[config.mk]
export PLATFORM = asap7
export DESIGN_NAME = decode
export DESIGN_NICKNAME = d
export VERILOG_FILES = /design/src/rtl/decode_pkg.sv /design/src/rtl/decode_instr.sv /design/src/rtl/decode.sv
export SDC_FILE = /design/constraint.sdc
export NUM_CORES = 1
export LEC_CHECK = 0
export BUFFER_PORTS_ARGS = -buffer_cell BUFx2_ASAP7_75t_R
export CORE_MARGIN = 1
export CORE_UTILIZATION = 58
export CORNER = BC
export CTS_CLUSTER_SIZE = 40
export DETAILED_ROUTE_END_ITERATION = 7
export PLACE_DENSITY = 0.86
export SKIP_CTS_REPAIR_TIMING = 1
export SYNTH_ARGS = -nofsm -noshare
export SYNTH_HDL_FRONTEND = slang
export SYNTH_HIERARCHICAL = 1
export SYNTH_MINIMUM_KEEP_SIZE = 0
export SYNTH_SLANG_ARGS = --single-unit
[constraint.sdc]
# times in ps, capacitances in fF
create_clock -name clk_i -period 350 [get_ports clk_i]
set_input_delay 70 -clock clk_i [delete_from_list [all_inputs] [get_ports clk_i]]
set_output_delay 70 -clock clk_i [all_outputs]
set_load 10 [all_outputs]
[src/rtl/decode_pkg.sv]
// decode_pkg: shared constants and types for the DECODE pipeline stage.
//   - opcode constants for the reserved and jump opcodes
//   - bit positions of the instruction word fields
//   - FSM state encoding and the EXECUTE output packet
package decode_pkg;

  localparam logic [3:0] OP_RSVD = 4'hE;
  localparam logic [3:0] OP_JMP  = 4'hF;

  // Instruction word layout: [15:12] op, [11:8] dst, [7:4] src, [3] I.
  // For relative jumps, [11:4] is a signed 8-bit word offset.
  localparam int OP_MSB  = 15;
  localparam int OP_LSB  = 12;
  localparam int DST_MSB = 11;
  localparam int DST_LSB = 8;
  localparam int SRC_MSB = 7;
  localparam int SRC_LSB = 4;
  localparam int IMM_BIT = 3;
  localparam int OFS_MSB = 11;
  localparam int OFS_LSB = 4;

  typedef enum logic [0:0] {
    ST_OP  = 1'b0,  // awaiting an opcode word
    ST_IMM = 1'b1   // awaiting the immediate word of a latched opcode
  } state_e;

  typedef struct packed {
    logic [15:0] addr;
    logic [3:0]  op;
    logic [3:0]  dst;
    logic [3:0]  src;
    logic        imm_valid;
    logic [15:0] imm;
  } ex_pkt_t;

endpackage

[src/rtl/decode_instr.sv]
// decode_instr: purely combinational decode of one instruction word.
//   word_i       : instruction word
//   addr_i       : address of that word
//   op_o/dst_o/src_o : extracted fields
//   is_alu_o     : opcode is an ALU operation (0x0-0xD)
//   is_jmp_o     : opcode is JMP (0xF)
//   needs_imm_o  : a second (immediate/target) word follows; never for reserved
//   rel_target_o : addr_i + 1 + sign-extended [11:4], modulo 2^16
module decode_instr
  import decode_pkg::*;
(
  input  logic [15:0] word_i,
  input  logic [15:0] addr_i,
  output logic [3:0]  op_o,
  output logic [3:0]  dst_o,
  output logic [3:0]  src_o,
  output logic        is_alu_o,
  output logic        is_jmp_o,
  output logic        needs_imm_o,
  output logic [15:0] rel_target_o
);

  logic [7:0] ofs_s;
  logic       is_rsvd_s;
  logic       unused_s;

  assign op_o  = word_i[OP_MSB:OP_LSB];
  assign dst_o = word_i[DST_MSB:DST_LSB];
  assign src_o = word_i[SRC_MSB:SRC_LSB];
  assign ofs_s = word_i[OFS_MSB:OFS_LSB];

  assign is_jmp_o    = (op_o == OP_JMP);
  assign is_rsvd_s   = (op_o == OP_RSVD);
  assign is_alu_o    = !is_jmp_o && !is_rsvd_s;
  // The reserved opcode is always a single word, whatever its I bit says.
  assign needs_imm_o = word_i[IMM_BIT] && !is_rsvd_s;

  assign rel_target_o = addr_i + 16'd1 + {{8{ofs_s[7]}}, ofs_s};

  // Bits [2:0] carry no meaning.
  assign unused_s = ^word_i[2:0];

endmodule

[src/rtl/decode.sv]
// decode: second pipeline stage. Assembles one/two-word instructions from
// the FETCH stream, forwards ALU instructions to EXECUTE and resolves jumps
// by pulsing a new PC back to FETCH.
//   clk_i, rst_i             : clock, synchronous active-high reset
//   fe_valid_i/fe_ready_o    : FETCH word handshake (fe_addr_i, fe_data_i)
//   fe_valid_o/fe_addr_o     : one-cycle redirect pulse with the new PC
//   ex_valid_o/ex_ready_i    : EXECUTE handshake
//   ex_addr_o .. ex_imm_o    : decoded instruction fields (held while stalled)
module decode
  import decode_pkg::*;
#(
  parameter logic [15:0] RESET_PC = 16'h0000
) (
  input  logic        clk_i,
  input  logic        rst_i,
  input  logic        fe_valid_i,
  output logic        fe_ready_o,
  input  logic [15:0] fe_addr_i,
  input  logic [15:0] fe_data_i,
  output logic        fe_valid_o,
  output logic [15:0] fe_addr_o,
  output logic        ex_valid_o,
  input  logic        ex_ready_i,
  output logic [15:0] ex_addr_o,
  output logic [3:0]  ex_op_o,
  output logic [3:0]  ex_dst_o,
  output logic [3:0]  ex_src_o,
  output logic        ex_imm_valid_o,
  output logic [15:0] ex_imm_o
);

  state_e      state_q, state_d;
  logic [15:0] exp_pc_q, exp_pc_d;
  logic [3:0]  lat_op_q, lat_dst_q, lat_src_q;
  logic [15:0] lat_addr_q;
  ex_pkt_t     ex_q, ex_d;
  logic        ex_valid_q, ex_valid_d;
  logic        fe_valid_q, fe_valid_d;
  logic [15:0] fe_addr_q, fe_addr_d;

  logic [3:0]  op_s, dst_s, src_s;
  logic        is_alu_s, is_jmp_s, needs_imm_s;
  logic [15:0] rel_target_s;

  logic        xfer_s, accept_s;
  logic        load_s, jump_s, latch_s;
  ex_pkt_t     pkt_s;
  logic [15:0] target_s;

  decode_instr u_instr (
    .word_i       (fe_data_i),
    .addr_i       (fe_addr_i),
    .op_o         (op_s),
    .dst_o        (dst_s),
    .src_o        (src_s),
    .is_alu_o     (is_alu_s),
    .is_jmp_o     (is_jmp_s),
    .needs_imm_o  (needs_imm_s),
    .rel_target_o (rel_target_s)
  );

  // No word transfers during a redirect pulse or while EXECUTE is stalled.
  assign fe_ready_o = !fe_valid_q && (!ex_valid_q || ex_ready_i);
  assign xfer_s     = fe_valid_i && fe_ready_o;
  // Words off the expected path are stale and have no effect at all.
  assign accept_s   = xfer_s && (fe_addr_i == exp_pc_q);

  // FSM state register.
  always_ff @(posedge clk_i) begin
    if (rst_i) begin
      state_q <= ST_OP;
    end else begin
      state_q <= state_d;
    end
  end

  // FSM next-state logic.
  always_comb begin
    state_d = state_q;
    case (state_q)
      ST_OP: begin
        if (accept_s && needs_imm_s) begin
          state_d = ST_IMM;
        end else begin
          state_d = ST_OP;
        end
      end
      ST_IMM: begin
        if (accept_s) begin
          state_d = ST_OP;
        end else begin
          state_d = ST_IMM;
        end
      end
      default: state_d = ST_OP;
    endcase
  end

  // FSM outputs: what to do with the accepted word in the current state.
  always_comb begin
    load_s   = 1'b0;
    jump_s   = 1'b0;
    latch_s  = 1'b0;
    pkt_s    = '0;
    target_s = 16'h0000;
    case (state_q)
      ST_OP: begin
        if (accept_s) begin
          if (needs_imm_s) begin
            latch_s = 1'b1;
          end else if (is_jmp_s) begin
            jump_s   = 1'b1;
            target_s = rel_target_s;
          end else if (is_alu_s) begin
            load_s         = 1'b1;
            pkt_s.addr     = fe_addr_i;
            pkt_s.op       = op_s;
            pkt_s.dst      = dst_s;
            pkt_s.src      = src_s;
            pkt_s.imm_valid = 1'b0;
            pkt_s.imm      = 16'h0000;
          end else begin
            // Reserved opcode: consumed and dropped.
            load_s = 1'b0;
          end
        end else begin
          load_s = 1'b0;
        end
      end
      ST_IMM: begin
        if (accept_s) begin
          if (lat_op_q == OP_JMP) begin
            jump_s   = 1'b1;
            target_s = fe_data_i;
          end else begin
            load_s          = 1'b1;
            pkt_s.addr      = lat_addr_q;
            pkt_s.op        = lat_op_q;
            pkt_s.dst       = lat_dst_q;
            pkt_s.src       = lat_src_q;
            pkt_s.imm_valid = 1'b1;
            pkt_s.imm       = fe_data_i;
          end
        end else begin
          load_s = 1'b0;
        end
      end
      default: begin
        load_s = 1'b0;
      end
    endcase
  end

  // Next values for the expected PC and the registered outputs.
  always_comb begin
    if (jump_s) begin
      exp_pc_d = target_s;
    end else if (accept_s) begin
      exp_pc_d = exp_pc_q + 16'd1;
    end else begin
      exp_pc_d = exp_pc_q;
    end

    ex_d = ex_q;
    if (load_s) begin
      ex_d       = pkt_s;
      ex_valid_d = 1'b1;
    end else if (ex_ready_i) begin
      ex_valid_d = 1'b0;
    end else begin
      ex_valid_d = ex_valid_q;
    end

    fe_valid_d = jump_s;
    if (jump_s) begin
      fe_addr_d = target_s;
    end else begin
      fe_addr_d = fe_addr_q;
    end
  end

  // Datapath registers: expected PC, latched opcode fields, output registers.
  always_ff @(posedge clk_i) begin
    if (rst_i) begin
      exp_pc_q   <= RESET_PC;
      lat_op_q   <= 4'h0;
      lat_dst_q  <= 4'h0;
      lat_src_q  <= 4'h0;
      lat_addr_q <= 16'h0000;
      ex_q       <= '0;
      ex_valid_q <= 1'b0;
      fe_valid_q <= 1'b0;
      fe_addr_q  <= 16'h0000;
    end else begin
      exp_pc_q <= exp_pc_d;
      if (latch_s) begin
        lat_op_q   <= op_s;
        lat_dst_q  <= dst_s;
        lat_src_q  <= src_s;
        lat_addr_q <= fe_addr_i;
      end
      ex_q       <= ex_d;
      ex_valid_q <= ex_valid_d;
      fe_valid_q <= fe_valid_d;
      fe_addr_q  <= fe_addr_d;
    end
  end

  assign fe_valid_o     = fe_valid_q;
  assign fe_addr_o      = fe_addr_q;
  assign ex_valid_o     = ex_valid_q;
  assign ex_addr_o      = ex_q.addr;
  assign ex_op_o        = ex_q.op;
  assign ex_dst_o       = ex_q.dst;
  assign ex_src_o       = ex_q.src;
  assign ex_imm_valid_o = ex_q.imm_valid;
  assign ex_imm_o       = ex_q.imm;

endmodule

[asap7_excerpts/config.mk]
# Some lines of asap7/config.mk
# A value set with ?= is a default, which the design's own settings replace.
export DONT_USE_CELLS          = *x1p*_ASAP7* *xp*_ASAP7*
export DONT_USE_CELLS          += SDF* ICG*
export MIN_ROUTING_LAYER       ?= M2
export MIN_CLK_ROUTING_LAYER   ?= M4
export MAX_ROUTING_LAYER       ?= M7
[asap7_excerpts/tech.lef]
# Some lines of asap7/lef/asap7_tech_1x_201209.lef
LAYER M1
  TYPE ROUTING ;
  DIRECTION VERTICAL ;
  PITCH 0.036 ;
  WIDTH 0.018 ;
END M1
LAYER M2
  TYPE ROUTING ;
  DIRECTION HORIZONTAL ;
  WIDTH 0.018 ;
  PITCH 0.045 0.036 ;
END M2
LAYER M3
  TYPE ROUTING ;
  DIRECTION VERTICAL ;
  PITCH 0.036 ;
  WIDTH 0.018 ;
END M3
LAYER M4
  TYPE ROUTING ;
  DIRECTION HORIZONTAL ;
  PITCH 0.048 ;
  WIDTH 0.024 ;
END M4
LAYER M5
  TYPE ROUTING ;
  DIRECTION VERTICAL ;
  PITCH 0.048 ;
  WIDTH 0.024 ;
END M5
LAYER M6
  TYPE ROUTING ;
  DIRECTION HORIZONTAL ;
  PITCH 0.064 ;
  WIDTH 0.032 ;
END M6
LAYER M7
  TYPE ROUTING ;
  DIRECTION VERTICAL ;
  PITCH 0.064 ;
  WIDTH 0.032 ;
  TYPE ROUTING ;
  DIRECTION VERTICAL ;
END M7
# Some lines of asap7/lef/asap7sc7p5t_28_R_1x_220121a.lef
SITE asap7sc7p5t
  CLASS CORE ;
  SIZE 0.054 BY 0.270 ;
END asap7sc7p5t
[asap7_excerpts/setRC.tcl]
# Some lines of asap7/setRC.tcl
# kohm/um and fF/um, for estimates until the routed wires are extracted.
set_layer_rc -layer M2 -resistance 4.62311E-02 -capacitance 1.84542E-01
set_layer_rc -layer M3 -resistance 3.63251E-02 -capacitance 1.53955E-01
set_layer_rc -layer M4 -resistance 2.03083E-02 -capacitance 1.89434E-01
set_layer_rc -layer M5 -resistance 1.93005E-02 -capacitance 1.71593E-01
set_layer_rc -layer M6 -resistance 1.18619E-02 -capacitance 1.76146E-01
set_layer_rc -layer M7 -resistance 1.25311E-02 -capacitance 1.47030E-01
set_wire_rc -signal -resistance 3.23151E-02 -capacitance 1.73323E-01
set_wire_rc -clock -resistance 5.13971E-02 -capacitance 1.44549E-01
[asap7_excerpts/cells.lib]
/* Excerpt of the cell library that the flow read, with its values unchanged. It holds, for a
   selection of cell families, the type with the most instances after synthesis of the first run. It
   also covers part of the worst setup path after synthesis of the first run. Some of that path's
   arcs have their delay table, in full. Where several tables fit an arc's edges, the slowest sets
   its delay; tables that set no delay on this path are left out. Further tables are examples, with
   their first few index points only. Units and nominal conditions, the same in each file, are given
   once. Everything else is left out. */
/* asap7/lib/NLDM/asap7sc7p5t_AO_RVT_FF_nldm_211120.lib.gz */
library (asap7sc7p5t_AO_RVT_FF_nldm_211120) {
  delay_model : table_lookup;
  capacitive_load_unit (1,ff);
  leakage_power_unit : "1pW";
  time_unit : "1ps";
  voltage_unit : "1V";
  input_threshold_pct_fall : 50;
  input_threshold_pct_rise : 50;
  nom_temperature : 0;
  nom_voltage : 0.77;
  output_threshold_pct_fall : 50;
  output_threshold_pct_rise : 50;
  slew_lower_threshold_pct_fall : 10;
  slew_lower_threshold_pct_rise : 10;
  slew_upper_threshold_pct_fall : 90;
  slew_upper_threshold_pct_rise : 90;
  operating_conditions (PVT_0P77V_0C) {
    process : 1;
    temperature : 0;
    voltage : 0.77;
  }
  lu_table_template (delay_template_7x7_x1) {
    variable_1 : input_net_transition;
    variable_2 : total_output_net_capacitance;
  }
  cell (AOI22x1_ASAP7_75t_R) {
    area : 0.1458;
    pin (Y) {
      direction : output;
      function : "(!A1 * !B1) + (!A1 * !B2) + (!A2 * !B1) + (!A2 * !B2)";
      timing () {
        related_pin : "A1";
        timing_sense : negative_unate;
        timing_type : combinational;
        when : "(A2 * !B1 * B2)";
        cell_fall (delay_template_7x7_x1) {
          index_1 ("5, 10, 20, 40, 80, 160, 320");
          index_2 ("0.72, 1.44, 2.88, 5.76, 11.52, 23.04, 46.08");
          values ( \
            "6.03963, 7.5836, 10.5997, 16.4748, 27.9827, 50.9002, 96.7001", \
            "6.84524, 8.53401, 11.5702, 17.4599, 28.994, 51.8969, 97.7229", \
            "8.01352, 9.9181, 13.3392, 19.4239, 31.0117, 53.9862, 99.7256", \
            "9.64191, 12.0172, 16.0072, 22.9095, 35.0466, 58.0583, 103.74", \
            "11.6481, 14.6652, 19.7349, 27.998, 41.8583, 65.9207, 111.607", \
            "13.6282, 17.5178, 24.0866, 34.8267, 51.8263, 79.6012, 127.904", \
            "14.3865, 19.5984, 28.4243, 42.6144, 64.7239, 98.9515, 155.467" \
          );
        }
      }
    }
    pin (A1) {
      direction : input;
      capacitance : 1.19891;
    }
    pin (A2) {
      direction : input;
      capacitance : 1.33496;
    }
    pin (B1) {
      direction : input;
      capacitance : 1.10319;
    }
    pin (B2) {
      direction : input;
      capacitance : 1.24856;
    }
  }
}
/* asap7/lib/NLDM/asap7sc7p5t_INVBUF_RVT_FF_nldm_220122.lib.gz */
library (asap7sc7p5t_INVBUF_RVT_FF_nldm_211120) {
  cell (INVx1_ASAP7_75t_R) {
    area : 0.04374;
    leakage_power () {
      value : 32.6162;
    }
    pin (Y) {
      direction : output;
      function : "!A";
    }
    pin (A) {
      direction : input;
      capacitance : 0.683716;
    }
  }
}
/* asap7/lib/NLDM/asap7sc7p5t_OA_RVT_FF_nldm_211120.lib.gz */
library (asap7sc7p5t_OA_RVT_FF_nldm_211120) {
  power_lut_template (power_template_7x7_x1) {
    variable_1 : input_transition_time;
    variable_2 : total_output_net_capacitance;
  }
  cell (OA211x2_ASAP7_75t_R) {
    area : 0.11664;
    leakage_power () {
      value : 109.87;
    }
    pin (Y) {
      direction : output;
      function : "(A1 * B * C) + (A2 * B * C)";
      internal_power () {
        related_pin : "C";
        when : "(!A1 * A2 * B)";
        rise_power (power_template_7x7_x1) {
          index_1 ("5, 10, 20");
          index_2 ("1.44, 2.88, 5.76");
          values ( \
            "0.241871, 0.248194, 0.257926", \
            "0.239628, 0.245737, 0.255553", \
            "0.236844, 0.242005, 0.245015" \
          );
        }
      }
    }
    pin (A1) {
      direction : input;
      capacitance : 0.541166;
    }
    pin (A2) {
      direction : input;
      capacitance : 0.570419;
    }
    pin (B) {
      direction : input;
      capacitance : 0.437017;
    }
    pin (C) {
      direction : input;
      capacitance : 0.447261;
    }
  }
}
/* asap7/lib/NLDM/asap7sc7p5t_SIMPLE_RVT_FF_nldm_211120.lib.gz */
library (asap7sc7p5t_SIMPLE_RVT_FF_nldm_250407) {
  lu_table_template (delay_template_7x7) {
    variable_1 : input_net_transition;
    variable_2 : total_output_net_capacitance;
  }
  cell (AND2x2_ASAP7_75t_R) {
    area : 0.08748;
    cell_leakage_power : 91.3895;
    leakage_power () {
      value : 91.3895;
    }
    pin (Y) {
      direction : output;
      function : "(A * B)";
      timing () {
        related_pin : "A";
        timing_sense : positive_unate;
        timing_type : combinational;
        cell_fall (delay_template_7x7) {
          index_1 ("5, 10, 20, 40, 80, 160, 320");
          index_2 ("1.44, 2.88, 5.76, 11.52, 23.04, 46.08, 92.16");
          values ( \
            "14.7889, 17.0451, 20.8803, 27.86, 41.3652, 68.1907, 121.715", \
            "16.4898, 18.7461, 22.5859, 29.5735, 43.0813, 69.8785, 123.438", \
            "19.8157, 22.0731, 25.917, 32.9184, 46.4411, 73.2667, 126.787", \
            "25.0816, 27.4386, 31.3662, 38.4146, 51.9648, 78.7589, 132.277", \
            "32.54, 35.0937, 39.1746, 46.3279, 59.9448, 86.7175, 140.217", \
            "43.3031, 46.1448, 50.5439, 57.8752, 71.442, 98.2539, 151.8", \
            "59.4116, 62.6412, 67.507, 75.2738, 89.032, 115.719, 169.205" \
          );
        }
      }
    }
    pin (A) {
      direction : input;
      capacitance : 0.565527;
    }
    pin (B) {
      direction : input;
      capacitance : 0.577011;
    }
  }
  cell (FAx1_ASAP7_75t_R) {
    area : 0.20412;
    pin (CON) {
      direction : output;
      function : "(!A * !B) + (!A * !CI) + (!B * !CI)";
      timing () {
        related_pin : "CI";
        timing_sense : negative_unate;
        timing_type : combinational;
        when : "(!A * B)";
        cell_rise (delay_template_7x7) {
          index_1 ("5, 10, 20, 40, 80, 160, 320");
          index_2 ("0.72, 1.44, 2.88, 5.76, 11.52, 23.04, 46.08");
          values ( \
            "13.4748, 17.357, 24.9282, 39.8634, 69.5852, 128.93, 247.564", \
            "14.9002, 18.8075, 26.4331, 41.4159, 71.1427, 130.533, 249.192", \
            "17.9819, 21.8717, 29.5052, 44.5427, 74.3594, 133.754, 252.422", \
            "23.0376, 27.7676, 35.8551, 50.8996, 80.7694, 140.195, 258.893", \
            "29.8491, 36.0523, 46.5197, 63.7903, 93.7402, 153.196, 271.911", \
            "39.5308, 47.439, 60.9668, 83.2717, 119.301, 179.353, 298.026", \
            "53.6574, 63.7387, 81.1901, 110.409, 157.159, 230.078, 350.627" \
          );
        }
      }
    }
    pin (SN) {
      direction : output;
      function : "(A * B * !CI) + (A * !B * CI) + (!A * B * CI) + (!A * !B * !CI)";
    }
    pin (A) {
      direction : input;
      capacitance : 2.04328;
    }
    pin (B) {
      direction : input;
      capacitance : 2.24198;
    }
    pin (CI) {
      direction : input;
      capacitance : 1.65129;
    }
  }
  cell (NAND2x1_ASAP7_75t_R) {
    area : 0.08748;
    cell_leakage_power : 73.0228;
    leakage_power () {
      value : 73.0228;
    }
    pin (Y) {
      direction : output;
      function : "(!A) + (!B)";
    }
    pin (A) {
      direction : input;
      capacitance : 1.07898;
    }
    pin (B) {
      direction : input;
      capacitance : 1.08055;
    }
  }
}
/* asap7/lib/NLDM/asap7sc7p5t_SEQ_RVT_FF_nldm_220123.lib */
library (asap7sc7p5t_SEQ_RVT_FF_nldm_220123) {
  power_lut_template (passive_power_template_7x1) {
    variable_1 : input_transition_time;
  }
  cell (DFFHQNx1_ASAP7_75t_R) {
    area : 0.2916;
    leakage_power () {
      value : 150.698;
    }
    pin (QN) {
      direction : output;
      function : "IQN";
    }
    pin (CLK) {
      direction : input;
      capacitance : 0.52201;
      internal_power () {
        when : "(!D * !QN)";
        fall_power (passive_power_template_7x1) {
          index_1 ("5, 10, 20");
          values ( \
            "0.729938, 0.724046, 0.718802" \
          );
        }
      }
    }
    pin (D) {
      direction : input;
      capacitance : 0.62135;
    }
    ff (IQN,IQNN) {
      clocked_on : "CLK";
      next_state : "!D";
    }
  }
}
# After elaboration in Yosys (flattened, before gate mapping)
# Index checks and enable logic that the tools add are counted.
totals:
  inputBits: 36
  ff_bits: 108
  out_inout_bits: 64
op_classes:
  bitwise: 1
  eq_ne: 4
  muxes: 36
  add_sub_neg: 3
  n_reduce_logical: 13
ops:
  columns: ["operator", "count"]
  rows:
  - ["$mux W45", 6]
  - ["$mux W16", 7]
  - ["$pmux W45 S2", 1]
  - ["$add A16 B1 Y16 const B", 2]
  - ["$pmux W16 S2", 1]
  - ["$mux W1", 18]
  - ["$add A16 B16 Y16", 1]
  - ["$eq A16 B16 Y1", 1]
  - ["$eq A4 B4 Y1 const B", 3]
  - ["$logic_and A1 B1 Y1", 6]
  - ["$pmux W1 S2", 3]
  - ["$logic_not A1 Y1", 4]
  - ["$reduce_bool A2 Y1", 2]
  - ["$logic_or A1 B1 Y1", 1]
  - ["$not A1 Y1", 1]

# Depth between registers and ports, before layout
# Gate-level depths: netlist of the first run.
depth:
  depth_word: 9
  mapped_depth: 12

# Hierarchy
# Netlist of the first run, hierarchy kept.
modules_own_cells:
  columns: ["module", "seq_area_each_um2", "area_per_inst_um2", "cells_per_inst", "n_inst"]
  rows:
  - ["decode", 31.493, 75.160, 577, 1]
  - ["decode_instr", 0.000, 15.032, 135, 1]

# Worst setup path after synthesis of the first run
# No wires, ideal clock.
synth_path:
  path_type: "input-to-reg"
  from: "input port fe_data_i[4]"
  to: "register exp_pc_q[10]"
  slack_ps: 57.3
  arrival_ps: 279.1
  cell_stages: 12
  n_path_buf: 0
  required_ps: 336.4
  cell_sequence: "OR2x2 > FAx1 > INVx1 > MAJx2 > MAJx2 > AO21x1 > AO21x1 > XNOR2x2 > AOI22x1 > AND2x2 > OA21x2 > AOI211x1"
synth_via:
  elab_chain_len: 6
synth_lines:
  columns: ["item", "line", "rtl"]
  rows:
  - ["from (decl)", "decode.sv:19", "input logic [15:0] fe_data_i,"]
  - ["$add A16 B16 Y16", "decode_instr.sv:38", "assign rel_target_o = addr_i + 16'd1 + {{8{ofs_s[7]}}, ofs_s};"]
  - ["named net rel_target_s[10]", "decode.sv:43", "logic [15:0] rel_target_s;"]
  - ["$mux W16", "decode.sv:111", "end else if (is_jmp_s) begin"]
  - ["$mux W16", "decode.sv:109", "if (needs_imm_s) begin"]
  - ["$mux W16", "decode.sv:108", "if (accept_s) begin"]
  - ["$pmux W16 S2", "decode.sv:106", "case (state_q)"]
  - ["$mux W16", "decode.sv:156", "if (jump_s) begin"]
  - ["to (signal assigned)", "decode.sv:195", "exp_pc_q <= exp_pc_d;"]
  - ["to (decl)", "decode.sv:33", "logic [15:0] exp_pc_q, exp_pc_d;"]
# The timed path passes the listed nets, and every way through them passes these cells.
# A chain may end at the register's enable or synchronous reset.

# Worst setup path in the final report of the first run
layout_path:
  from: "input port fe_addr_i[0]"
  to: "register exp_pc_q[10]"
layout_via:
  elab_chain_len: 7
  word_cells_on_any_way: 14
  classes_between: "add/sub: 2; eq/ne: 1; mux: 9; reduce/logical: 2"
layout_lines:
  columns: ["item", "line", "rtl"]
  rows:
  - ["from (decl)", "decode.sv:18", "input logic [15:0] fe_addr_i,"]
  - ["$add A16 B1 Y16", "decode_instr.sv:38", null]
  - ["$add A16 B16 Y16", "decode_instr.sv:38", null]
  - ["named net rel_target_s[10]", "decode.sv:43", null]
  - ["$mux W16", "decode.sv:111", null]
  - ["$mux W16", "decode.sv:109", null]
  - ["$mux W16", "decode.sv:108", null]
  - ["$pmux W16 S2", "decode.sv:106", null]
  - ["$mux W16", "decode.sv:156", null]
# The timed path passes the listed nets, and every way through them passes these cells.

# Use of the excerpt's cells after synthesis of the first run
synth_cells_by_type:
  columns: ["lib_cell", "count", "total_area_um2"]
  rows:
  - ["INVx1", 111, 4.855]
  - ["DFFHQNx1", 108, 31.493]
  - ["NAND2x1", 46, 4.024]
  - ["OA211x2", 45, 5.249]
  - ["AND2x2", 42, 3.674]
  - ["AOI22x1", 3, 0.437]
  - ["FAx1", 1, 0.204]
  - ["other types (31)", 356, 40.255]
  - ["total", 712, 90.192]

# Slew, load and delay along the worst setup path after synthesis of the first run
# No wires, ideal clock.
synth_launch:
  path_type: "input-to-reg"
  port_arrival_ps: 70.0
synth_path_arcs:
  columns: ["lib_cell", "pins", "edges", "input_slew_ps", "load_cap_fF", "cell_delay_ps"]
  rows:
  - ["OR2x2", "A -> Y", "fall -> fall", 0.0, 1.65, 15.8]
  - ["FAx1", "CI -> CON", "fall -> rise", 8.5, 1.77, 20.1]
  - ["INVx1", "A -> Y", "rise -> fall", 35.5, 1.08, 10.6]
  - ["MAJx2", "C -> Y", "fall -> fall", 13.1, 1.08, 21.0]
  - ["MAJx2", "C -> Y", "fall -> fall", 7.9, 1.69, 20.7]
  - ["AO21x1", "A1 -> Y", "fall -> fall", 9.4, 4.31, 25.0]
  - ["AO21x1", "A1 -> Y", "fall -> fall", 24.0, 0.92, 20.1]
  - ["XNOR2x2", "B -> Y", "fall -> rise", 8.5, 1.20, 20.9]
  - ["AOI22x1", "A1 -> Y", "rise -> fall", 8.2, 2.55, 10.5]
  - ["AND2x2", "A -> Y", "fall -> fall", 20.5, 0.65, 18.7]
  - ["OA21x2", "A2 -> Y", "fall -> fall", 5.6, 0.98, 16.3]
  - ["AOI211x1", "B -> Y", "fall -> rise", 7.0, 0.62, 9.4]
synth_path_end:
  arrival_ps: 279.1
  required_ps: 336.4
  slack_ps: 57.3

==> metrics.csv, run 1 <==
metric;value;unit
layout-stage area growth over the synthesis result;9.94;%
number of global-route vias before repair;6273;
remaining design rule violation count;0;
number of nets in the final layout;816;
number of sinks driven by the clock tree;108;
crit path launch type;input port;
Max Buffers Root-to-Sink;2;
die area;209;um^2
total power;0.912;mW
via/cell ratio;7.90;
Crit path arrival time;322;ps
synthesis-stage register bit count;108;
number of nets with antenna violations after routing;0;
routed wirelength normalized by instance count;2.32;um
post-synthesis share of cell area spent on full adders, half adders and majority gates;0.663;%
die outline height;14.5;um
xor/xnor cell area share of the yosys netlist;6.98;%
syn_nets;749;
IO Count;100;
count of final hold-check violations;0;
number of vias in the routed layout;6904;
areal power density over the cells;9190;mW/mm^2
placer's final routability congestion estimate;0.590;
status;complete, no violations;
leading cell types in the layout, fill and taps excluded;INVx1, DFFHQNx1, BUFx2, NAND2x1, OA211x2;
global-route wire length before repair;3.16;mm
x dimension of the die;14.5;um
synthesized netlist cell count;712;
critical path data required time;387;ps
total of max-cap violations;0;
total iterations of the first detailed-routing run;4;
Row Count;45;
top_reg_cell synth;DFFHQNx1;
cell area after synthesis;90.2;um^2
Congestion Overflow GR;0;
Setup Viol. Count Final;0;
count of distinct cell types in the synthesized netlist;38;
number of buffers inserted during clock tree synthesis;9;
proportion of register bits with asynchronous set or reset after synthesis;0;%
unrepaired setup endpoints after global routing;false;
slew at the pin with the worst max-slew slack;108;ps
commonest non-fill, non-tap cell in the layout;INVx1;
area used by multi-input combinational logic;48.9;um^2
achievable clock frequency;3.51;GHz
pin count of the biggest net entering global routing;58;
post-route clock skew;3.56;ps
Period Utilization, post-route;81.3;%
Final Max Slew Viols;0;
clock latency reported for the late side of the worst-skew pair;51;ps
clock transition at the registers of the reported paths;23;ps
M3 track demand over resource in global routing;24.2;%
layout filler cell count;724;
kind of end point of the critical path;register;
simple-gate share of the synthesized area;20.0;%
H-tree depth;3;
initial cell density of the core;59.8;%
area fraction in compound gates after synthesis;26.5;%
average cell area after synthesis;0.127;um^2
total routing resource utilization after global routing;11.7;%
CTS tree;done;
count of input and output buffers;99;
Max rail drop VDD;3.31;mV
worst reg-to-reg path cell count;6;
worst-case headroom to the max-slew limit;66.4;%
combinational family with the most area after synthesis;compound AO/OA/AOI/OAI gates;
share of the yosys chip area belonging to registers;34.9;%
GR M2 Demand/Resource;26.1;%
Yosys warning total;33;
shortest clock period the worst path allows after layout;285;ps
core area;151;um^2
area taken by flip-flops and latches;31.5;um^2
diodes inserted;0;
M4 GRT Util;2.68;%
final design utilization;65.7;%
peak-usage layer in the global routing report;M2;
kind of path behind the tightest hold check;input port to register;
Crit Path Category;input port to register;
CP Max Fanout;6;
CTS root buffer;BUFx4;
final-layout setup total negative slack;0;ps
total length of routed wires;2.02;mm
Worst Hold Slack;30.3;ps
Iter 0 DRT Violations;228;
leakage power summed over all cells;65.2;nW
count of cells along the worst hold path;2;
share of final-layout standard cells stronger than drive strength 1;37.9;%
dpl hpwl;1.48;mm
## cells in the mapped netlist (all sizes together) (6+ instances only)
library cell | n | area, um^2
XOR2 | 18 | 2.89
AO21 | 30 | 2.62
OR2 | 18 | 1.57
OR3 | 11 | 0.962
OA21 | 16 | 1.63
AOI21 | 12 | 1.40
NOR2 | 14 | 1.22
AND2 | 42 | 3.67
BUF | 59 | 4.96
AO22 | 30 | 3.94
NAND2 | 46 | 4.02
OR4 | 15 | 1.53
AO221 | 35 | 5.10
OR5 | 6 | 0.700
INV | 111 | 4.86
XNOR2 | 21 | 3.41
AOI211 | 6 | 1.05
OAI21 | 8 | 0.933
DFFHQN | 108 | 31.5
AND3 | 27 | 2.36
AND4 | 10 | 1.02
OA211 | 45 | 5.25
## power by group
group	internal [mW]	switching (mW)
clock	0.169	0.163
sequential	0.461	0.00000131
combinational	0.0578	0.0611
## sequential cells by signal, indices dropped and copies added, names as in the netlist
signal,flops
lat_addr_q,16
lat_op_q,4
state_q,1
ex_src_o,4
fe_valid_o,1
fe_addr_o,16
ex_op_o,4
ex_valid_o,1
ex_addr_o,16
lat_dst_q,4
ex_imm_o,16
ex_imm_valid_o,1
exp_pc_q,16
lat_src_q,4
ex_dst_o,4
## worst paths after layout
path	startpoint	endpoint	slack, ps
hold reg to reg	fe_addr_o[9]	fe_addr_o[9]	37
setup reg to reg	exp_pc_q[0]	ex_addr_o[11]	76
hold / removal	fe_data_i[2]	ex_imm_o[2]	30
setup / recovery	fe_addr_i[0]	exp_pc_q[10]	65
## logic make-up after synthesis
kind of cell,after synthesis
xor gates and xnor gates,39
adders and majority gates,4
buffers and inverters,170
AOI/OAI and AO/OA,195
and+or+nand+nor,196
DFF,108
## per-stage QoR
step | std cells | worst slack [ps] | cell area (um^2)
after floorplan | 712 | 57.3 | 90.2
after global placement | 858 | 24.9 | 96.6
after detailed placement | 858 | 20.2 | 96.6
after CTS | 874 | 70.1 | 99.2
after global routing | 874 | 60.9 | 99.2
final | 874 | 65.4 | 99.2
## worst max-delay path, cell delays in order
cell and delay (ps):
BUFx2 17, OR2x2 21, FAx1 24, INVx1 13, MAJx2 22, MAJx2 22
AO21x1 28, AO21x1 22, XNOR2x2 21, AOI22x1 11, AND2x2 20, OA21x2 17
AOI211x1 10
## layer usage
| layer | part of all wire [%] | routed length (um) | vias to the layer above |
|---|---|---|---|
| M1 | - | - | 2582 |
| M2 | 33 | 677 | 3645 |
| M3 | 50 | 1000 | 576 |
| M4 | 13 | 262 | 101 |
| M5 | 4.0 | 80 | 0 |
| M6 | 0 | 0 | 0 |
| M7 | 0 | 0 | - |
## final cells by class
class	instances	area share [%]
multi-input cells	434	49.3
flip-flops and latches	108	31.8
repair buffers	115	8.81
inverters	111	4.90
well taps	90	2.65
clock buffers	14	2.19
clock inverters	2	0.397
Note: power is estimated with default switching activity, not from simulation.
==> run 2, diff against run 1 <==
--- a/config.mk
+++ b/config.mk
@@ -5,13 +5,14 @@
 export SDC_FILE = /design/constraint.sdc
 export NUM_CORES = 1
 export LEC_CHECK = 0
+export ABC_AREA = 1
 export BUFFER_PORTS_ARGS = -buffer_cell BUFx2_ASAP7_75t_R
 export CORE_MARGIN = 1
-export CORE_UTILIZATION = 58
+export CORE_UTILIZATION = 54
 export CORNER = BC
 export CTS_CLUSTER_SIZE = 40
 export DETAILED_ROUTE_END_ITERATION = 7
-export PLACE_DENSITY = 0.86
+export PLACE_DENSITY = 0.83
 export SKIP_CTS_REPAIR_TIMING = 1
 export SYNTH_ARGS = -nofsm -noshare
 export SYNTH_HDL_FRONTEND = slang
==> constraint.sdc (replaced) <==
# times in ps, capacitances in fF
create_clock -name clk_i -period 255 [get_ports clk_i]
set_input_delay 51 -clock clk_i [delete_from_list [all_inputs] [get_ports clk_i]]
set_output_delay 51 -clock clk_i [all_outputs]
set_load 10 [all_outputs]
==> run 2 against run 1 <==
Against the previous run:
- critical path depth fell by 3
- count of clock-buffer cells in the layout is 2 lower
- clock skew up 1.9 ps
- first-iteration DRC count is 10% lower
- power up 50%
- register-to-register slack got worse by 66 ps
- clock power grew 32%
- synthesized cell count rose by 47%
- worst setup slack lost 55 ps
- core utilization is 3.7 points lower
- critical path type is now register to register
- highest routed layer unchanged
==> metrics.csv, run 2 <==
metric;value;unit;change
top_reg_cell synth;DFFHQNx1;;
number of vias in the routed layout;8768;;+27%
Critical R2R Launch;exp_pc_q[0];;
commonest non-fill, non-tap cell in the layout;NAND2x1;;
total power;1.36;mW;+50%
Congestion Overflow GR;0;;unchanged
CP max stage delay;60;ps;+33 ps
count of cells along the worst hold path;3;;+1
remaining design rule violation count;0;;unchanged
total iterations of the first detailed-routing run;6;;+2
final-layout setup total negative slack;0;ps;unchanged
worst-case headroom to the max-slew limit;66.3;%;about the same
endpoint with the worst hold slack;ex_imm_o[0];;
post-synthesis cell type with the largest combined area;DFFHQNx1;;
initial cell density of the core;54.7;%;-5.1 points
layout filler cell count;1188;;+64%
number of nets in the final layout;1232;;+51%
cell chain of the critical path;NOR2x1 -> NAND2x1 -> NOR2x1 -> NAND2x1 -> NOR2x2 -> NAND2x1 -> NOR2x1 -> XNOR2x2 -> NAND2x1 -> AOI21x1;;
number of nets with antenna violations after routing;0;;unchanged
share of final-layout standard cells stronger than drive strength 1;28.7;%;-9.1 points
Iter 0 DRT Violations;205;;-10%
area used by multi-input combinational logic;76.3;um^2;+56%
areal power density over the cells;9940;mW/mm^2;+8.1%
slew at the pin with the worst max-slew slack;108;ps;+0.0541 ps
average cell area after synthesis;0.116;um^2;-8.8%
die area;288;um^2;+38%
syn_nets;1085;;+45%
M3 WL;1.30;mm;+30%
cell with the most instances after synthesis;NAND2x1;;
unrepaired setup endpoints after global routing;false;;
kind of path behind the tightest hold check;input port to register;;
critical path data required time;298;ps;-90 ps
Yosys warning total;33;;unchanged
Worst setup startpoint;exp_pc_q[0];;
share of the yosys chip area belonging to registers;26.0;%;-8.9 points
number of sinks driven by the clock tree;108;;unchanged
via/cell ratio;6.69;;-15%
Setup Viol. Count Final;0;;unchanged
count of distinct cell types in the synthesized netlist;36;;-5.3%
H-tree depth;3;;unchanged
Final Max Slew Viols;0;;unchanged
cell type of the slowest stage on the worst timing path;DFFHQNx1;;
achievable clock frequency;4.08;GHz;
Crit Path Category;register to register;;
M4 WL;246;um;-6.1%
most frequent cells after synthesis;NAND2x1, NOR2x1, INVx1, AOI21x1, DFFHQNx1;;
most numerous cell on the critical path;NAND2x1;;
x dimension of the die;17.0;um;+17%
number of global-route vias before repair;8070;;+29%
pin count of the biggest net entering global routing;42;;-28%
routed wirelength normalized by instance count;2.01;um;-13%
Hold Crit Start;fe_data_i[0];;
synthesis-stage register bit count;108;;unchanged
synthesized netlist cell count;1048;;+47%
die outline height;17.0;um;+17%
global-route wire length before repair;4.08;mm;+29%
Bufs and invs on worst path;0;;-2
clock transition at the registers of the reported paths;28;ps;+5 ps
Row Count;55;;+22%
layout-stage area growth over the synthesis result;13.4;%;
count of final hold-check violations;0;;unchanged
cell area after synthesis;121;um^2;+34%
total of max-cap violations;0;;unchanged
post-route clock skew;5.48;ps;+1.92 ps
leading cell types in the layout, fill and taps excluded;NAND2x1, NOR2x1, INVx1, AOI21x1, DFFHQNx1;;
share of Yosys cell area claimed by the top area cell type;26.0;%;-8.9 points
diodes inserted;0;;unchanged
count of input and output buffers;99;;unchanged
dpl hpwl;2.14;mm;+45%
largest delay contributor family on the critical path;simple AND/OR/NAND/NOR gates;;
Period Utilization, post-route;96.1;%;
Max Buffers Root-to-Sink;2;;unchanged
area taken by flip-flops and latches;31.5;um^2;unchanged
clock latency reported for the late side of the worst-skew pair;53;ps;+2 ps
status;complete, no violations;;
number of buffers inserted during clock tree synthesis;9;;unchanged
total routing resource utilization after global routing;11.2;%;-0.51 points
kind of end point of the critical path;register;;
CP Max Fanout;6;;unchanged
leakage power summed over all cells;91.8;nW;+41%
CTS tree;done;;
shortest clock period the worst path allows after layout;245;ps;
reg2reg setup slack;10;ps;-66 ps
worst reg-to-reg path cell count;10;;+4
placer's final routability congestion estimate;0.652;;+11%
Crit path arrival time;288;ps;-34 ps
length of routed wiring on M2;962;um;+42%
crit path launch type;register;;
proportion of register bits with asynchronous set or reset after synthesis;0;%;unchanged
Max rail drop VDD;3.47;mV;+4.8%
CTS root buffer;BUFx4;;
endpoint of the worst register-to-register path;exp_pc_q[9];;
IO Count;100;;unchanged
total length of routed wires;2.63;mm;+30%
core area;221;um^2;+47%
top post-synthesis cells by area;DFFHQNx1, NAND2x1, NOR2x1;;
-- run 2: kinds of logic after synthesis --
| family | synth area share (%) |
|---|---|
| AOI/OAI and AO/OA | 21.8 |
| xor gates and xnor gates | 7.20 |
| adders and majority gates | 0.169 |
| buffers and inverters | 10.9 |
| DFF | 26.0 |
| and+or+nand+nor | 33.9 |
-- run 2: metal layers --
layer / global-route usage (%) / share of wire (%) / vias to the layer above
M2: 26.2 / 37 / 4684
M5: 3.53 / 4.6 / 0
M7: 0 / 0 / -
M4: 2.31 / 9.4 / 89
M1: - / - / 3516
M6: 0 / 0 / 0
M3: 22.5 / 49 / 479
-- run 2: worst max path at each step --
stage | endpoint | cells past startpoint
2_1_floorplan | exp_pc_q[10] | 12
3_3_place_gp | exp_pc_q[14] | 14
3_5_place_dp | fe_addr_o[9] | 11
4_1_cts | exp_pc_q[9] | 10
5_1_grt | exp_pc_q[9] | 10
6_report | exp_pc_q[9] | 10
-- run 2: worst reg2reg max path: stages (launching register included) --
cell and delay (ps):
DFFHQNx1 60, NOR2x1 25, NAND2x1 18, NOR2x1 14, NAND2x1 22, NOR2x2 22, NAND2x1 26, NOR2x1 12
XNOR2x2 22, NAND2x1 7, AOI21x1 9
-- run 2: report_power, final --
part	internal [mW]	total [mW]	switching [mW]
clock network	0.187	0.438	0.251
logic	0.124	0.294	0.170
registers	0.633	0.633	0.00000288
-- run 2: cell type report --
type	instances	area share [%]
clock inverters	4	0.648
inverters	153	4.97
clock buffers	12	1.21
flip-flops and latches	108	22.9
multi-input cells	723	55.6
repair buffers	200	12.3
well taps	110	2.34
-- run 2: stage by stage --
stage / instances / setup slack, ps / utilization [%] / hold slack [ps] / cell area, um^2
floorplan: 1048 / 2.44 / - / 45.9 / 121
global placement: 1294 / -0.308 / 60.9 / 46.7 / 135
detailed placement: 1294 / -3.27 / 60.9 / 46.9 / 135
CTS: 1310 / 11.7 / 62.0 / 12.2 / 137
global route: 1310 / 0.714 / 62.0 / 9.97 / 137
finish: 1310 / 9.90 / 62.0 / 11.9 / 137
==> run 3, diff against run 2 <==
--- a/config.mk
+++ b/config.mk
@@ -8,11 +8,12 @@
 export ABC_AREA = 1
 export BUFFER_PORTS_ARGS = -buffer_cell BUFx2_ASAP7_75t_R
 export CORE_MARGIN = 1
-export CORE_UTILIZATION = 54
+export CORE_UTILIZATION = 55
 export CORNER = BC
+export CTS_BUF_LIST = BUFx4_ASAP7_75t_R BUFx8_ASAP7_75t_R
 export CTS_CLUSTER_SIZE = 40
 export DETAILED_ROUTE_END_ITERATION = 7
-export PLACE_DENSITY = 0.83
+export PLACE_DENSITY = 0.84
 export SKIP_CTS_REPAIR_TIMING = 1
 export SYNTH_ARGS = -nofsm -noshare
 export SYNTH_HDL_FRONTEND = slang
==> run 3 against run 2 <==
Against the previous run:
- core utilization up 2.0 points
- sequential share of layout area down 0.12 points
- critical path depth up 2
- non-clock buffer count up 12
- sequential power about the same
- fmax about the same
- critical endpoint is now ex_src_o[1]
- largest cell class unchanged
- largest power group unchanged
- highest routed layer unchanged
==> metrics.csv, run 3 (synthesized netlist as in run 2, its figures left out) <==
metric;value;unit;change
status;complete, no violations;;
number of buffers inserted during clock tree synthesis;9;;unchanged
Final Max Slew Viols;0;;unchanged
diodes inserted;0;;unchanged
kind of path behind the tightest hold check;input port to register;;
final design utilization;64.0;%;+2.0 points
post-route clock skew;3.53;ps;-1.95 ps
clock transition at the registers of the reported paths;24;ps;-4 ps
Final Instance Count excl. Fillers;1320;;+0.76%
final standard cell area without fillers;138;um^2;+0.57%
H-tree depth;3;;unchanged
Crit Path Category;register to register;;
layout-stage area growth over the synthesis result;14.0;%;
Row Count;54;;-1.8%
total of max-cap violations;0;;unchanged
length of routed wiring on M2;948;um;-1.5%
worst-case headroom to the max-slew limit;72.0;%;+5.6 points
core area;216;um^2;-2.5%
number of global-route vias before repair;8302;;+2.9%
count of input and output buffers;99;;unchanged
CTS tree;done;;
Iter 0 DRT Violations;93;;-55%
Crit path arrival time;285;ps;-3 ps
commonest non-fill, non-tap cell in the layout;NAND2x1;;
pin count of the biggest net entering global routing;35;;-17%
placer's final routability congestion estimate;0.640;;-1.8%
Max rail drop VDD;3.36;mV;-3.2%
number of nets with antenna violations after routing;0;;unchanged
clock latency reported for the late side of the worst-skew pair;52;ps;about the same
dpl hpwl;2.21;mm;+3.2%
number of vias in the routed layout;8826;;+0.66%
critical path data required time;295;ps;-3 ps
Setup Viol. Count Final;0;;unchanged
crit path launch type;register;;
areal power density over the cells;9370;mW/mm^2;-5.7%
total power;1.29;mW;-5.2%
Period Utilization, post-route;96.0;%;about the same
M4 WL;288;um;+17%
CTS root buffer;BUFx4;;
leading cell types in the layout, fill and taps excluded;NAND2x1, NOR2x1, INVx1, AOI21x1, DFFHQNx1;;
total iterations of the first detailed-routing run;4;;-2
CP Max Fanout;23;;+17
total routing resource utilization after global routing;11.6;%;+0.43 points
M3 WL;1.34;mm;+3.2%
Max Buffers Root-to-Sink;2;;unchanged
DP Cell Count;1304;;+0.77%
total length of routed wires;2.67;mm;+1.4%
kind of end point of the critical path;register;;
unrepaired setup endpoints after global routing;false;;
routed wirelength normalized by instance count;2.02;um;+0.64%
IO Count;100;;unchanged
number of sinks driven by the clock tree;108;;unchanged
shortest clock period the worst path allows after layout;245;ps;-0.199 ps
count of final hold-check violations;0;;unchanged
via/cell ratio;6.69;;-0.10%
slew at the pin with the worst max-slew slack;89.7;ps;-18.0 ps
leakage power summed over all cells;93.0;nW;+1.3%
initial cell density of the core;56.1;%;+1.4 points
share of final-layout standard cells stronger than drive strength 1;29.5;%;+0.79 points
remaining design rule violation count;0;;unchanged
x dimension of the die;16.8;um;-0.81%
Congestion Overflow GR;0;;unchanged
die outline height;16.8;um;-0.81%
die area;283;um^2;-1.6%
achievable clock frequency;4.08;GHz;about the same
global-route wire length before repair;4.18;mm;+2.4%
Placed Instance Area;136;um^2;+1.1%
number of nets in the final layout;1244;;+0.97%
## run 3: routing by layer
layer	up-vias	track usage (%)	share of wire (%)
M7	-	0	0
M6	0	0	0
M5	0	3.20	3.3
M4	92	2.62	11
M3	551	24.4	50
M2	4644	26.2	36
M1	3539	-	-
## run 3: power breakdown
group          internal, mW  switching (mW)  total, mW
logic                 0.130           0.170      0.300
registers             0.633      0.00000274      0.633
clock network         0.121           0.240      0.361
## run 3: layout make-up
type                    instances  area, um^2
fillers                      1095        77.6
multi-input cells             723        76.3
flip-flops and latches        108        31.5
repair buffers                212        18.4
inverters                     153        6.82
well taps                     108        3.15
clock buffers                  11        1.12
clock inverters                 5       0.744
## run 3: critical path: stages (launching register included)
cell	delay (ps)
DFFHQNx2	56
INVx2	14
NAND2x1	12
NAND2x1	11
NOR2x1	12
NAND2x2	12
NOR2x1	12
NAND2x2	13
NOR2x2	16
OAI21x1	14
BUFx6f	26
NAND2x1	12
AOI21x1	9
## run 3: stage by stage
stage                     hold WS (ps)  TNS, ps  setup WS [ps]
after floorplan                   45.9        0           2.44
after global placement            46.7    -21.2          -5.95
after detailed placement          46.8    -71.9          -12.0
after CTS                         14.0        0           11.9
after global routing              13.4        0          0.217
final                             16.0        0           10.1
## run 3: worst paths after layout
kind | start | endpoint | depth (start not counted) | slack [ps]
worst max-delay path | exp_pc_q[2] | ex_src_o[1] | 12 | 10
worst min-delay path | fe_data_i[1] | ex_imm_o[1] | 3 | 16
worst max register to register | exp_pc_q[2] | ex_src_o[1] | 12 | 10
worst min register to register | lat_dst_q[0] | lat_dst_q[0] | 2 | 48
